==> config.mk <==
export PLATFORM = ihp-sg13g2
export DESIGN_NAME = pipeline_stage_reg_flat
export DESIGN_NICKNAME = d
export VERILOG_FILES = /design/src/rtl/pipeline_stage_reg_if.sv /design/src/rtl/pipeline_stage_reg.sv /design/src/flat_wrapper.sv
export SDC_FILE = /design/constraint.sdc
export NUM_CORES = 1
export LEC_CHECK = 0
export ABC_AREA = 1
export ABC_CLOCK_PERIOD_IN_PS = 2200
export BUFFER_PORTS_ARGS = -buffer_cell sg13g2_buf_2
export CELL_PAD_IN_SITES_DETAIL_PLACEMENT = 0
export CELL_PAD_IN_SITES_GLOBAL_PLACEMENT = 2
export CORE_ASPECT_RATIO = 0.5
export CORE_MARGIN = 20
export CORE_UTILIZATION = 33
export CTS_CLUSTER_SIZE = 6
export DETAILED_ROUTE_END_ITERATION = 8
export GPL_ROUTABILITY_DRIVEN = 0
export PLACE_DENSITY = 0.79
export REMOVE_ABC_BUFFERS = 1
export SKIP_CTS_REPAIR_TIMING = 1
export SYNTH_ARGS = -nofsm -noshare
export SYNTH_HDL_FRONTEND = slang
export SYNTH_SLANG_ARGS = --single-unit
==> constraint.sdc <==
create_clock -name clock -period 2.2 [get_ports clock]
set_input_delay 0.44 -clock clock [delete_from_list [all_inputs] [get_ports clock]]
set_output_delay 0.44 -clock clock [all_outputs]
set_load 0.01 [all_outputs]
==> src/rtl/pipeline_stage_reg_if.sv <==
// Handshake and status bundle for pipeline_stage_reg (valid/ready on both sides).
interface pipeline_stage_reg_if #(
    parameter int DataWidth  = 32,
    parameter int CountWidth = 16
);
    logic                  flush;
    logic                  in_valid;
    logic                  in_ready;
    logic [DataWidth-1:0]  in_data;
    logic                  out_valid;
    logic                  out_ready;
    logic [DataWidth-1:0]  out_data;
    logic [1:0]            occupancy;
    logic [CountWidth-1:0] stall_count;

    modport master (
        output flush, in_valid, in_data, out_ready,
        input  in_ready, out_valid, out_data, occupancy, stall_count
    );
    modport slave (
        input  flush, in_valid, in_data, out_ready,
        output in_ready, out_valid, out_data, occupancy, stall_count
    );
endinterface

==> src/rtl/pipeline_stage_reg.sv <==
// Valid/ready pipeline register with stall counter. Define PIPELINE_STAGE_SKID_BUFFER_EN
// for a two-entry skid buffer whose in_ready is registered (no path from out_ready).
module pipeline_stage_reg #(
    parameter int DataWidth  = 32,
    parameter int CountWidth = 16
) (
    input logic                 clock,
    input logic                 reset,
    pipeline_stage_reg_if.slave bus
);
    localparam logic [CountWidth-1:0] CountMax = '1;

    logic                  in_ready;
    logic                  out_valid;
    logic                  accept;
    logic                  drain;
    logic [DataWidth-1:0]  main_q, main_d;
    logic [CountWidth-1:0] stall_q, stall_d;

    assign accept = bus.in_valid & in_ready;
    assign drain  = out_valid & bus.out_ready;

    assign bus.in_ready    = in_ready;
    assign bus.out_valid   = out_valid;
    assign bus.out_data    = main_q;
    assign bus.stall_count = stall_q;

`ifdef PIPELINE_STAGE_SKID_BUFFER_EN
    // Encoding doubles as the entry count driven on occupancy.
    typedef enum logic [1:0] {
        EMPTY = 2'd0,
        ONE   = 2'd1,
        TWO   = 2'd2
    } state_e;

    state_e               state_q, state_d;
    logic [DataWidth-1:0] skid_q, skid_d;
    logic                 ready_q, ready_d;

    assign in_ready      = ready_q;
    assign out_valid     = (state_q != EMPTY);
    assign bus.occupancy = state_q;

    // NOTE: every always_comb output gets a default first so no path infers a latch.
    always_comb begin
        state_d = state_q;
        main_d  = main_q;
        skid_d  = skid_q;
        if (bus.flush) begin
            state_d = EMPTY;
        end else begin
            case (state_q)
                EMPTY: if (accept) begin
                    state_d = ONE;
                    main_d  = bus.in_data;
                end
                ONE: if (accept && drain) begin
                    main_d = bus.in_data;
                end else if (accept) begin
                    state_d = TWO;
                    skid_d  = bus.in_data;
                end else if (drain) begin
                    state_d = EMPTY;
                end
                TWO: if (drain) begin
                    state_d = ONE;
                    main_d  = skid_q;
                end
                default: state_d = EMPTY;
            endcase
        end
        ready_d = (state_d != TWO);
    end

    // NOTE: payload registers are reset too, because out_data must read 0 during reset.
    always_ff @(posedge clock or negedge reset) begin
        if (!reset) begin
            state_q <= EMPTY;
            main_q  <= '0;
            skid_q  <= '0;
            ready_q <= 1'b1;
            stall_q <= '0;
        end else begin
            state_q <= state_d;
            main_q  <= main_d;
            skid_q  <= skid_d;
            ready_q <= ready_d;
            stall_q <= stall_d;
        end
    end
`else
    typedef enum logic {
        EMPTY = 1'b0,
        FULL  = 1'b1
    } state_e;

    state_e state_q, state_d;

    assign out_valid     = (state_q == FULL);
    assign in_ready      = bus.out_ready | ~out_valid;
    assign bus.occupancy = {1'b0, state_q};

    // A full register only accepts while draining, so accept alone covers FULL->FULL.
    always_comb begin
        state_d = state_q;
        main_d  = main_q;
        if (bus.flush) begin
            state_d = EMPTY;
        end else if (accept) begin
            state_d = FULL;
            main_d  = bus.in_data;
        end else if (drain) begin
            state_d = EMPTY;
        end
    end

    always_ff @(posedge clock or negedge reset) begin
        if (!reset) begin
            state_q <= EMPTY;
            main_q  <= '0;
            stall_q <= '0;
        end else begin
            state_q <= state_d;
            main_q  <= main_d;
            stall_q <= stall_d;
        end
    end
`endif

    // Flush does not clear the counter; it saturates instead of wrapping.
    always_comb begin
        stall_d = stall_q;
        if (out_valid && !bus.out_ready && (stall_q != CountMax)) begin
            stall_d = stall_q + CountWidth'(1);
        end
    end
endmodule

==> src/flat_wrapper.sv <==
// flat-port wrapper written by rule: the top's interface ports become plain ports
module pipeline_stage_reg_flat 
#(
    parameter int DataWidth  = 32,
    parameter int CountWidth = 16
)
  (clock, reset, bus_flush, bus_in_valid, bus_in_data, bus_out_ready, bus_in_ready, bus_out_valid, bus_out_data, bus_occupancy, bus_stall_count);
  pipeline_stage_reg_if #(.DataWidth(DataWidth), .CountWidth(CountWidth)) bus_i ();
  input logic clock;
  input logic reset;
  input wire logic [$bits(bus_i.flush)-1:0] bus_flush;
  input wire logic [$bits(bus_i.in_valid)-1:0] bus_in_valid;
  input wire logic [$bits(bus_i.in_data)-1:0] bus_in_data;
  input wire logic [$bits(bus_i.out_ready)-1:0] bus_out_ready;
  output wire logic [$bits(bus_i.in_ready)-1:0] bus_in_ready;
  output wire logic [$bits(bus_i.out_valid)-1:0] bus_out_valid;
  output wire logic [$bits(bus_i.out_data)-1:0] bus_out_data;
  output wire logic [$bits(bus_i.occupancy)-1:0] bus_occupancy;
  output wire logic [$bits(bus_i.stall_count)-1:0] bus_stall_count;
  assign bus_i.flush = bus_flush;
  assign bus_i.in_valid = bus_in_valid;
  assign bus_i.in_data = bus_in_data;
  assign bus_i.out_ready = bus_out_ready;
  assign bus_in_ready = bus_i.in_ready;
  assign bus_out_valid = bus_i.out_valid;
  assign bus_out_data = bus_i.out_data;
  assign bus_occupancy = bus_i.occupancy;
  assign bus_stall_count = bus_i.stall_count;
  pipeline_stage_reg #(.DataWidth(DataWidth), .CountWidth(CountWidth)) u_core (.clock(clock), .reset(reset), .bus(bus_i));
endmodule
==> results of run 1 <==
## registers in the layout (all words and copies together) (netlist names)
signal,cells
u_core.bus.out_data,32
u_core.bus.out_valid,1
u_core.bus.stall_count,16
## per-stage QoR
| stage | util [%] | cell area (um2) | hold WS (ns) | instances |
|---|---|---|---|---|
| detailed placement | 43.2 | 4760 | 0.295 | 280 |
| global placement | 43.2 | 4760 | 0.292 | 280 |
| CTS | 45.5 | 5020 | 0.305 | 296 |
| global route | 45.7 | 5040 | 0.324 | 299 |
| floorplan | - | 3820 | 0.302 | 173 |
| finish | 45.7 | 5040 | 0.300 | 299 |
## critical path: stages, from the launching register on
cell and delay, ns:
dfrbpq_1 0.23, nand2_2 0.10, nor3_2 0.16, nand4_1 0.22
nor3_2 0.17, nand3_1 0.19, nor3_2 0.19, nand3_1 0.15
buf_1 0.16, buf_1 0.16, nand3_1 0.06, nand2_1 0.06
## how the worst min path moves through the flow
stage	slack [ns]	from	depth (start not counted)	to
after floorplan	0.30	u_core.bus.stall_count[3]	2	u_core.bus.stall_count[3]
after global placement	0.29	u_core.bus.stall_count[3]	2	u_core.bus.stall_count[3]
after detailed placement	0.29	u_core.bus.stall_count[3]	2	u_core.bus.stall_count[3]
after CTS	0.30	u_core.bus.stall_count[8]	2	u_core.bus.stall_count[8]
after global routing	0.32	u_core.bus.stall_count[3]	2	u_core.bus.stall_count[3]
final	0.30	u_core.bus.stall_count[8]	2	u_core.bus.stall_count[8]
## routing by layer
metal / vias to the layer above / GRT usage, % / share of wire [%]
Metal2: 695 / 13.8 / 64
Metal3: 4 / 6.60 / 36
Metal5: - / 0 / 0
Metal4: 0 / 0 / 0.61
Metal1: 876 / - / -
## placed cells by master (no fill, tap or decap)
master and instances:
buf_2 87, dfrbpq_1 49, mux2_1 32, buf_1 22, nand2_1 19, nand3_1 18, inv_1 17, nand2_2 12
buf_8 9, nor2b_1 6, nor2_1 4, xnor2_1 4, o21ai_1 4, nor3_2 3, a21oi_1 3, xor2_1 3
nand2b_1 2, nand3b_1 1, nand4_1 1, nor3_1 1, tielo 1, buf_4 1
## cells by family (layout without fill, tap and decap cells)
kind of cell | count (synthesis) | after routing | share of synthesized area [%]
simple gates | 67 | 67 | 15.7
xor+xnor | 7 | 7 | 2.60
mux | 32 | 32 | 14.9
flops | 49 | 49 | 61.4
other cells | 1 | 1 | 0.186
buf+inv | 19 | 136 | 3.53
compound gates | 7 | 7 | 1.63
## power breakdown
group	switching (W)	internal, W
Combinational	0.000141	0.000171
Sequential	0.0000540	0.00136
Clock	0.000225	0.000310
Total	0.000420	0.00184
## cell type report
class                           instances  area [um2]  share of cell area [%]
Clock buffer                            9         212                    4.21
Clock inverter                          7        38.1                   0.756
Inverter                               10        54.4                    1.08
Multi-Input combinational cell        113        1360                    27.0
Sequential cell                        49        2400                    47.7
Tie cell                                1        7.26                   0.144
Timing Repair Buffer                  110         963                    19.1
==> metrics.csv, run 1 <==
stage;metric;value;unit
clocking;Clock Latency Late Sink;0.18;ns
placed_design;pre-CTS worst setup slack;0.147;ns
global_routing;initial antenna violation count;0;
synth;Synth Warn #;1;
global_routing;pin count of the biggest net entering global routing;9;
synth;Cells after Synth;182;
floorplan;Die Wd;194;um
job;max-cap violations;0;
detailed_routing;drt total wl;8020;um
synth;Yosys top cell by area;dfrbpq_1;
critical_path;CP startpoint kind;flip-flop;
global_routing;first-pass GRT wire length;12200;um
synth;top cells by area, synth;dfrbpq_1 (61%), mux2_1 (15%), nand3_1 (4.2%);
synth;Synth top cells by count;dfrbpq_1 (49), mux2_1 (32), nand2_1 (19);
global_routing;vias in the first global route;1731;
detailed_routing;antenna-violating nets left;0;
timing;Fin Setup TNS;0;ns
clocking;# H-tree levels;3;
synth;top cell type's share of synthesized area;61.4;%
clocking;TritonCTS buffer count;9;
detailed_routing;drt first-iter violations;42;
cells_and_area;fillers;668;
clocking;Sink Count;49;
detailed_routing;drt wl/cell;26.8;um
detailed_routing;DRT Pass-1 Iters;4;
timing;Layout Skew;0.00484;ns
cells_and_area;Syn-to-layout area delta;28.9;%
clocking;Max clock buf depth;2;
detailed_routing;drc violations;0;
detailed_routing;Via-to-Cell Ratio;5.27;
floorplan;FP Rows;19;
global_routing;GR Overflow Total;0;
timing;final hold vios;0;
global_routing;GRT Overall Usage;4.90;%
timing;max-fanout violation count;0;
critical_path;crit path to;u_core.bus.stall_count[2];
critical_path;critical path class;reg2reg;
timing;Max Clk Rate;506;MHz
power_and_ir_drop;Leakage;404;nW
detailed_routing;Metal3 WL;2870;um
timing;crit path time final;1.97;ns
cells_and_area;layout cell share with drive strength beyond 1;37.5;%
critical_path;CP max FO;7;
clocking;CTS clk-pin slew, worst paths;0.03;ns
synth;Mean Syn Cell Area;21.5;um2
timing;unrepaired setup endpoints after global routing;no;
synth;Top FF cell, synth;dfrbpq_1;
critical_path;reg2reg path depth;11;
critical_path;WP data arrival;2.03;ns
detailed_routing;routed wl Metal4;49;um
clocking;root buf cell;buf_8;
synth;Synth Register Bits;49;
floorplan;Die Y;117;um
critical_path;reg-to-reg startpoint;u_core.bus.stall_count[0];
synth;Synth Cell Area;3910;um2
power_and_ir_drop;P per Cell Area;450;nW/um2
floorplan;Core ar.;11000;um2
synth;most numerous cell in the Yosys netlist;dfrbpq_1;
placed_design;hpwl dp;6590;um
critical_path;kind of end point of the critical path;flip-flop;
clocking;CTS tree;built;
floorplan;Starting Density;35.4;%
floorplan;IO Pins;89;
timing;Worst-Margin Slew;0.347;ns
critical_path;RR Endpoint;u_core.bus.stall_count[2];
critical_path;Reg2Reg Setup Slack;0.23;ns
timing;Final setup viols;0;
cells_and_area;ant diodes;0;
cells_and_area;final net count;331;
power_and_ir_drop;Total Power;0.00227;W
timing;post-route clock period utilization;89.8;%
power_and_ir_drop;maximum vdd drop;7650;uV
timing;Slew Limit Headroom;86.2;%
critical_path;Worst Path Required;2.25;ns
min_path;hold crit path type;reg2reg;
detailed_routing;Metal2 WL;5090;um
detailed_routing;via count;1575;
floorplan;die area;22700;um2
timing;setup ws final;0.225;ns
floorplan;tap cells;0;
critical_path;CP startpoint;u_core.bus.stall_count[0];
placed_design;PortBufs;87;
timing;max-slew violations;0;
status;status;completed;
synth;post-synthesis sequential area ratio;61.4;%
synth;Netlist cell types;21;
Note: power is estimated with default switching activity, not from simulation.
==> run 2, diff against run 1 <==
Settings changed: CORE_UTILIZATION 33 to 34, CTS_BUF_LIST set to sg13g2_buf_2, PLACE_DENSITY 0.79 to 0.81.
==> run 2 against run 1 <==
  * First-iteration DRC count is 14% higher
  * Flip-flop and latch count unchanged
  * Sequential share of layout area grew 1.7 points
  * Fmax grew 0.85%
  * Cell area decreased by 3.3%
  * Clock skew rose by 0.0062 ns
  * Hold slack better by 0.012 ns
  * Highest routed layer unchanged
==> metrics.csv, run 2 (synthesis gave the netlist of run 1 again) <==
stage;metric;value;unit;change
status;status;completed;;
floorplan;Die Wd;192;um;-1.2%
power_and_ir_drop;P per Cell Area;411;nW/um2;-8.7%
detailed_routing;via count;1521;;-3.4%
cells_and_area;final net count;326;;-1.5%
timing;max-slew violations;0;;unchanged
critical_path;CP max FO;8;;+1
cells_and_area;layout cell share with drive strength beyond 1;38.8;%;+1.3 points
critical_path;slowest CP cell;dfrbpq_1;;
critical_path;CP startpoint kind;flip-flop;;
placed_design;Placed Cells;276;;-1.4%
clocking;root buf cell;buf_2;;
timing;post-route clock period utilization;89.0;%;-0.76 points
timing;Fin Setup TNS;0;ns;unchanged
clocking;Clock Latency Late Sink;0.26;ns;+0.08 ns
clocking;CTS tree;built;;
clocking;CTS clk-pin slew, worst paths;0.07;ns;+0.04 ns
global_routing;vias in the first global route;1663;;-3.9%
cells_and_area;Design Area, Final;4870;um2;-3.3%
global_routing;GR Overflow Total;0;;unchanged
critical_path;Largest stage delay, worst path;0.25;ns;+0.02 ns
clocking;Sink Count;49;;unchanged
clocking;TritonCTS buffer count;9;;unchanged
detailed_routing;Metal2 WL;5280;um;+3.6%
floorplan;Starting Density;36.0;%;+0.56 points
timing;Layout Skew;0.0110;ns;+0.00618 ns
placed_design;hpwl dp;6420;um;-2.6%
critical_path;critical path class;reg2reg;;
placed_design;area post-placement;4730;um2;-0.65%
global_routing;initial antenna violation count;0;;unchanged
critical_path;CP Cell Sequence;nand2_2 -> nor3_2 -> nand4_1 -> nor3_2 -> nand3_1 -> nor3_2 -> nand3_1 -> nand2_2 -> buf_2 -> nand2_2 -> nand2_1;;
detailed_routing;Metal3 WL;2660;um;-7.5%
detailed_routing;drc violations;0;;unchanged
clocking;Max clock buf depth;2;;unchanged
floorplan;tap cells;0;;unchanged
timing;crit path time final;1.96;ns;-0.0166 ns
timing;max-fanout violation count;0;;unchanged
clocking;# H-tree levels;3;;unchanged
floorplan;Core ar.;10900;um2;-1.6%
placed_design;PortBufs;87;;unchanged
critical_path;kind of end point of the critical path;flip-flop;;
detailed_routing;drt wl/cell;27.0;um;+0.76%
critical_path;WP data arrival;2.11;ns;+0.08 ns
cells_and_area;max reg flops;32;;unchanged
cells_and_area;most common cell after layout, fill and taps aside;buf_2;;
detailed_routing;drt first-iter violations;48;;+14%
timing;Slew Limit Headroom;84.2;%;-2.0 points
global_routing;GRT Overall Usage;4.89;%;-0.0086 points
floorplan;IO Pins;89;;unchanged
detailed_routing;DRT Pass-1 Iters;4;;unchanged
floorplan;FP Rows;19;;unchanged
detailed_routing;routed wl Metal4;7;um;-86%
global_routing;first-pass GRT wire length;12000;um;-2.3%
timing;Final setup viols;0;;unchanged
floorplan;die area;22200;um2;-2.1%
detailed_routing;antenna-violating nets left;0;;unchanged
job;max-cap violations;0;;unchanged
critical_path;Worst Path Required;2.35;ns;+0.10 ns
power_and_ir_drop;maximum vdd drop;3020;uV;-61%
detailed_routing;Via-to-Cell Ratio;5.17;;-1.8%
min_path;hold crit path type;reg2reg;;
cells_and_area;Syn-to-layout area delta;24.6;%;
timing;Worst-Margin Slew;0.397;ns;+0.0500 ns
cells_and_area;ant diodes;0;;unchanged
timing;final hold vios;0;;unchanged
floorplan;Die Y;116;um;-0.97%
cells_and_area;final std cells w/o fill;294;;-1.7%
power_and_ir_drop;Leakage;397;nW;-1.8%
timing;Max Clk Rate;511;MHz;+0.85%
detailed_routing;drt total wl;7940;um;-0.92%
timing;unrepaired setup endpoints after global routing;no;;
cells_and_area;most frequent cells in the layout;buf_2 (99), dfrbpq_1 (49), mux2_1 (32);;
global_routing;pin count of the biggest net entering global routing;9;;unchanged
-- run 2: cell count changes in the layout (fill, tap and decap cells not counted) --
cell / before / now
buf_2: 87 / 99
buf_8: 9 / 0
buf_4: 1 / 0
buf_1: 22 / 15
-- run 2: report_power, final --
group	internal, W	switching [W]
clock	0.0000909	0.000189
sequential	0.00135	0.0000560
combinational	0.000169	0.000142
total	0.00161	0.000388
-- run 2: layer usage --
metal   global-route usage, %  vias up  share of wire, %
Metal1                      -      857                 -
Metal5                      0        -                 0
Metal4                      0        0             0.088
Metal2                   13.9      660                66
Metal3                   6.51        4                33
-- run 2: final cells by class --
class                           instances  area (um2)
Sequential cell                        49        2400
Inverter                               10        54.4
Tie cell                                1        7.26
Multi-Input combinational cell        113        1360
Timing Repair Buffer                  105         925
Clock buffer                            9        81.6
Fill cell                             667        5990
Clock inverter                          7        38.1
-- run 2: final timing paths --
path	start	to	slack (ns)	depth (start not counted)
setup / recovery	u_core.bus.stall_count[0]	u_core.bus.stall_count[5]	0.24	11
hold / removal	u_core.bus.stall_count[8]	u_core.bus.stall_count[8]	0.31	2
setup reg to reg	u_core.bus.stall_count[0]	u_core.bus.stall_count[5]	0.24	11
hold reg to reg	u_core.bus.stall_count[8]	u_core.bus.stall_count[8]	0.31	2
max in group asynchronous	reset	u_core.bus.out_data[8]	1.29	3
min in group asynchronous	reset	u_core.bus.stall_count[1]	0.39	1
-- run 2: critical path, delay by kind of cell, from the launching register on --
family,cells,cell delay [ns]
buffers and inverters,1,0.18
DFF,1,0.25
and+or+nand+nor,10,1.42
-- run 2: through the flow --
stage,hold slack [ns],total power (W),util [%],setup WS (ns)
floorplan,0.302,0.00157,-,-0.0402
global placement,0.293,0.00174,43.6,0.258
detailed placement,0.296,0.00175,43.6,0.174
CTS,0.316,0.00202,44.7,0.183
global route,0.307,0.00208,44.8,0.00514
finish,0.311,0.00200,44.8,0.242
==> run 3, diff against run 2 <==
Settings changed: REMOVE_ABC_BUFFERS 1 to not set.
==> run 3 against run 2 <==
  * Non-clock buffer count is 9 higher
  * Sequential share of layout area is 0.78 points lower
  * Critical path depth is 1 higher
  * Clock skew hardly changed
  * Cell area is 1.6% higher
  * Fmax is 2.7% lower
  * Register-to-register slack worse by 0.05 ns
  * Core utilization is 0.72 points higher
  * Hold slack better by 0.0022 ns
  * Cell count is 3.1% higher
  * Sequential power hardly changed
  * Count of clock-buffer cells in the layout stayed put
  * Critical path type unchanged
  * Critical endpoint is now u_core.bus.stall_count[10]
  * Largest power group unchanged
  * Highest routed layer unchanged
==> metrics.csv, run 3 (synthesis gave the netlist of run 1 again) <==
stage;metric;value;unit;change
status;status;completed;;
clocking;CTS tree;built;;
global_routing;first-pass GRT wire length;12100;um;+0.90%
cells_and_area;Syn-to-layout area delta;26.6;%;
timing;post-route clock period utilization;91.5;%;+2.5 points
clocking;Max clock buf depth;2;;unchanged
critical_path;CP startpoint kind;flip-flop;;
timing;max-slew violations;0;;unchanged
global_routing;vias in the first global route;1713;;+3.0%
critical_path;Largest stage delay, worst path;0.25;ns;about the same
timing;Max Clk Rate;497;MHz;-2.7%
floorplan;IO Pins;89;;unchanged
cells_and_area;ant diodes;0;;unchanged
detailed_routing;drt total wl;7950;um;about the same
cells_and_area;final net count;335;;+2.8%
global_routing;pin count of the biggest net entering global routing;9;;unchanged
floorplan;Die Y;116;um;unchanged
floorplan;die area;22200;um2;unchanged
global_routing;GRT Overall Usage;4.91;%;+0.022 points
synth;Mapped Nets;219;;
cells_and_area;max reg flops;32;;unchanged
critical_path;Worst Path Required;2.35;ns;about the same
cells_and_area;most frequent cells in the layout;buf_2 (97), dfrbpq_1 (49), mux2_1 (32);;
detailed_routing;drc violations;0;;unchanged
timing;final hold vios;0;;unchanged
power_and_ir_drop;Leakage;395;nW;-0.35%
floorplan;Core ar.;10900;um2;unchanged
clocking;Sink Count;49;;unchanged
clocking;root buf cell;buf_2;;
detailed_routing;DRT Pass-1 Iters;4;;unchanged
global_routing;initial antenna violation count;0;;unchanged
detailed_routing;drt first-iter violations;48;;unchanged
cells_and_area;layout cell share with drive strength beyond 1;37.3;%;-1.5 points
clocking;TritonCTS buffer count;9;;unchanged
global_routing;GR Overflow Total;0;;unchanged
cells_and_area;most common cell after layout, fill and taps aside;buf_2;;
min_path;hold crit path type;reg2reg;;
detailed_routing;antenna-violating nets left;0;;unchanged
placed_design;hpwl dp;6450;um;+0.39%
cells_and_area;final std cells w/o fill;303;;+3.1%
timing;Final setup viols;0;;unchanged
power_and_ir_drop;maximum vdd drop;5110;uV;+70%
placed_design;PortBufs;87;;unchanged
timing;crit path time final;2.01;ns;+0.0547 ns
critical_path;slowest CP cell;dfrbpq_1;;
detailed_routing;Via-to-Cell Ratio;5.13;;-0.93%
timing;max-fanout violation count;0;;unchanged
critical_path;critical path class;reg2reg;;
critical_path;kind of end point of the critical path;flip-flop;;
floorplan;FP Rows;19;;unchanged
critical_path;WP data arrival;2.17;ns;+0.06 ns
timing;Fin Setup TNS;0;ns;unchanged
timing;Worst-Margin Slew;0.413;ns;+0.0163 ns
timing;Layout Skew;0.0110;ns;-0.0000258 ns
detailed_routing;via count;1553;;+2.1%
clocking;# H-tree levels;3;;unchanged
cells_and_area;final core utilization;45.5;%;+0.72 points
critical_path;Reg2Reg Setup Slack;0.19;ns;-0.05 ns
detailed_routing;drt wl/cell;26.2;um;-2.9%
critical_path;CP Cell Sequence;nand2_2 -> nor3_2 -> nand4_1 -> nor3_2 -> nand3_1 -> nor3_2 -> nand3_1 -> buf_1 -> buf_1 -> buf_1 -> nand3_1 -> nand2_1;;
critical_path;CP max FO;8;;unchanged
cells_and_area;fillers;650;;-2.5%
clocking;CTS clk-pin slew, worst paths;0.07;ns;about the same
timing;Slew Limit Headroom;83.5;%;-0.65 points
power_and_ir_drop;P per Cell Area;404;nW/um2;-1.6%
placed_design;Placed Cells;279;;+1.1%
job;max-cap violations;0;;unchanged
clocking;Clock Latency Late Sink;0.26;ns;about the same
floorplan;tap cells;0;;unchanged
floorplan;Die Wd;192;um;unchanged
floorplan;Starting Density;36.0;%;unchanged
timing;unrepaired setup endpoints after global routing;no;;
run 3: cell count changes in the layout (fill, tap and decap cells not counted):
| cell | before | now |
|---|---|---|
| buf_1 | 15 | 25 |
| buf_2 | 99 | 97 |
| buf_8 | 0 | 1 |
run 3: metal layers:
layer	track usage (%)	wire, um	part of all wire, %	up-vias
Metal1	-	-	-	879
Metal2	13.4	4860	61	668
Metal3	6.95	3040	38	6
Metal4	0	42	0.53	0
Metal5	0	0	0	-
run 3: critical path, delay by kind of cell, from the launching register on:
kind	cells	cell delay, ns
buf+inv	3	0.34
flops	1	0.25
simple gates	9	1.33
run 3: cell type report:
type | count | area, um2 | area share (%)
Multi-Input combinational cell | 113 | 1360 | 27.5
Tie cell | 1 | 7.26 | 0.147
Inverter | 10 | 54.4 | 1.10
Clock buffer | 9 | 81.6 | 1.65
Timing Repair Buffer | 114 | 1000 | 20.3
Clock inverter | 7 | 38.1 | 0.770
Sequential cell | 49 | 2400 | 48.5
run 3: final timing paths:
check                           cells past startpoint                         end                      start
worst max-delay path                               12  u_core.bus.stall_count[10]  u_core.bus.stall_count[0]
worst min-delay path                                2   u_core.bus.stall_count[8]  u_core.bus.stall_count[8]
worst max register to register                     12  u_core.bus.stall_count[10]  u_core.bus.stall_count[0]
worst min register to register                      2   u_core.bus.stall_count[8]  u_core.bus.stall_count[8]
max in group asynchronous                           3      u_core.bus.out_data[1]                      reset
min in group asynchronous                           1     u_core.bus.out_data[21]                      reset
run 3: metrics by stage:
step / total power (W) / setup slack, ns / hold WS (ns) / cell area, um2
after floorplan: 0.00157 / 0.456 / 0.301 / 3910
after global placement: 0.00174 / 0.336 / 0.295 / 4760
after detailed placement: 0.00175 / 0.0678 / 0.297 / 4770
after CTS: 0.00202 / 0.0500 / 0.317 / 4890
after global routing: 0.00208 / 0.00362 / 0.294 / 4950
final: 0.00200 / 0.187 / 0.314 / 4950
run 3: report_power, final:
| group | switching (W) | internal (W) | total (W) |
|---|---|---|---|
| Clock | 0.000189 | 0.0000908 | 0.000280 |
| Combinational | 0.000141 | 0.000172 | 0.000313 |
| Sequential | 0.0000545 | 0.00135 | 0.00140 |
| Total | 0.000384 | 0.00161 | 0.00200 |
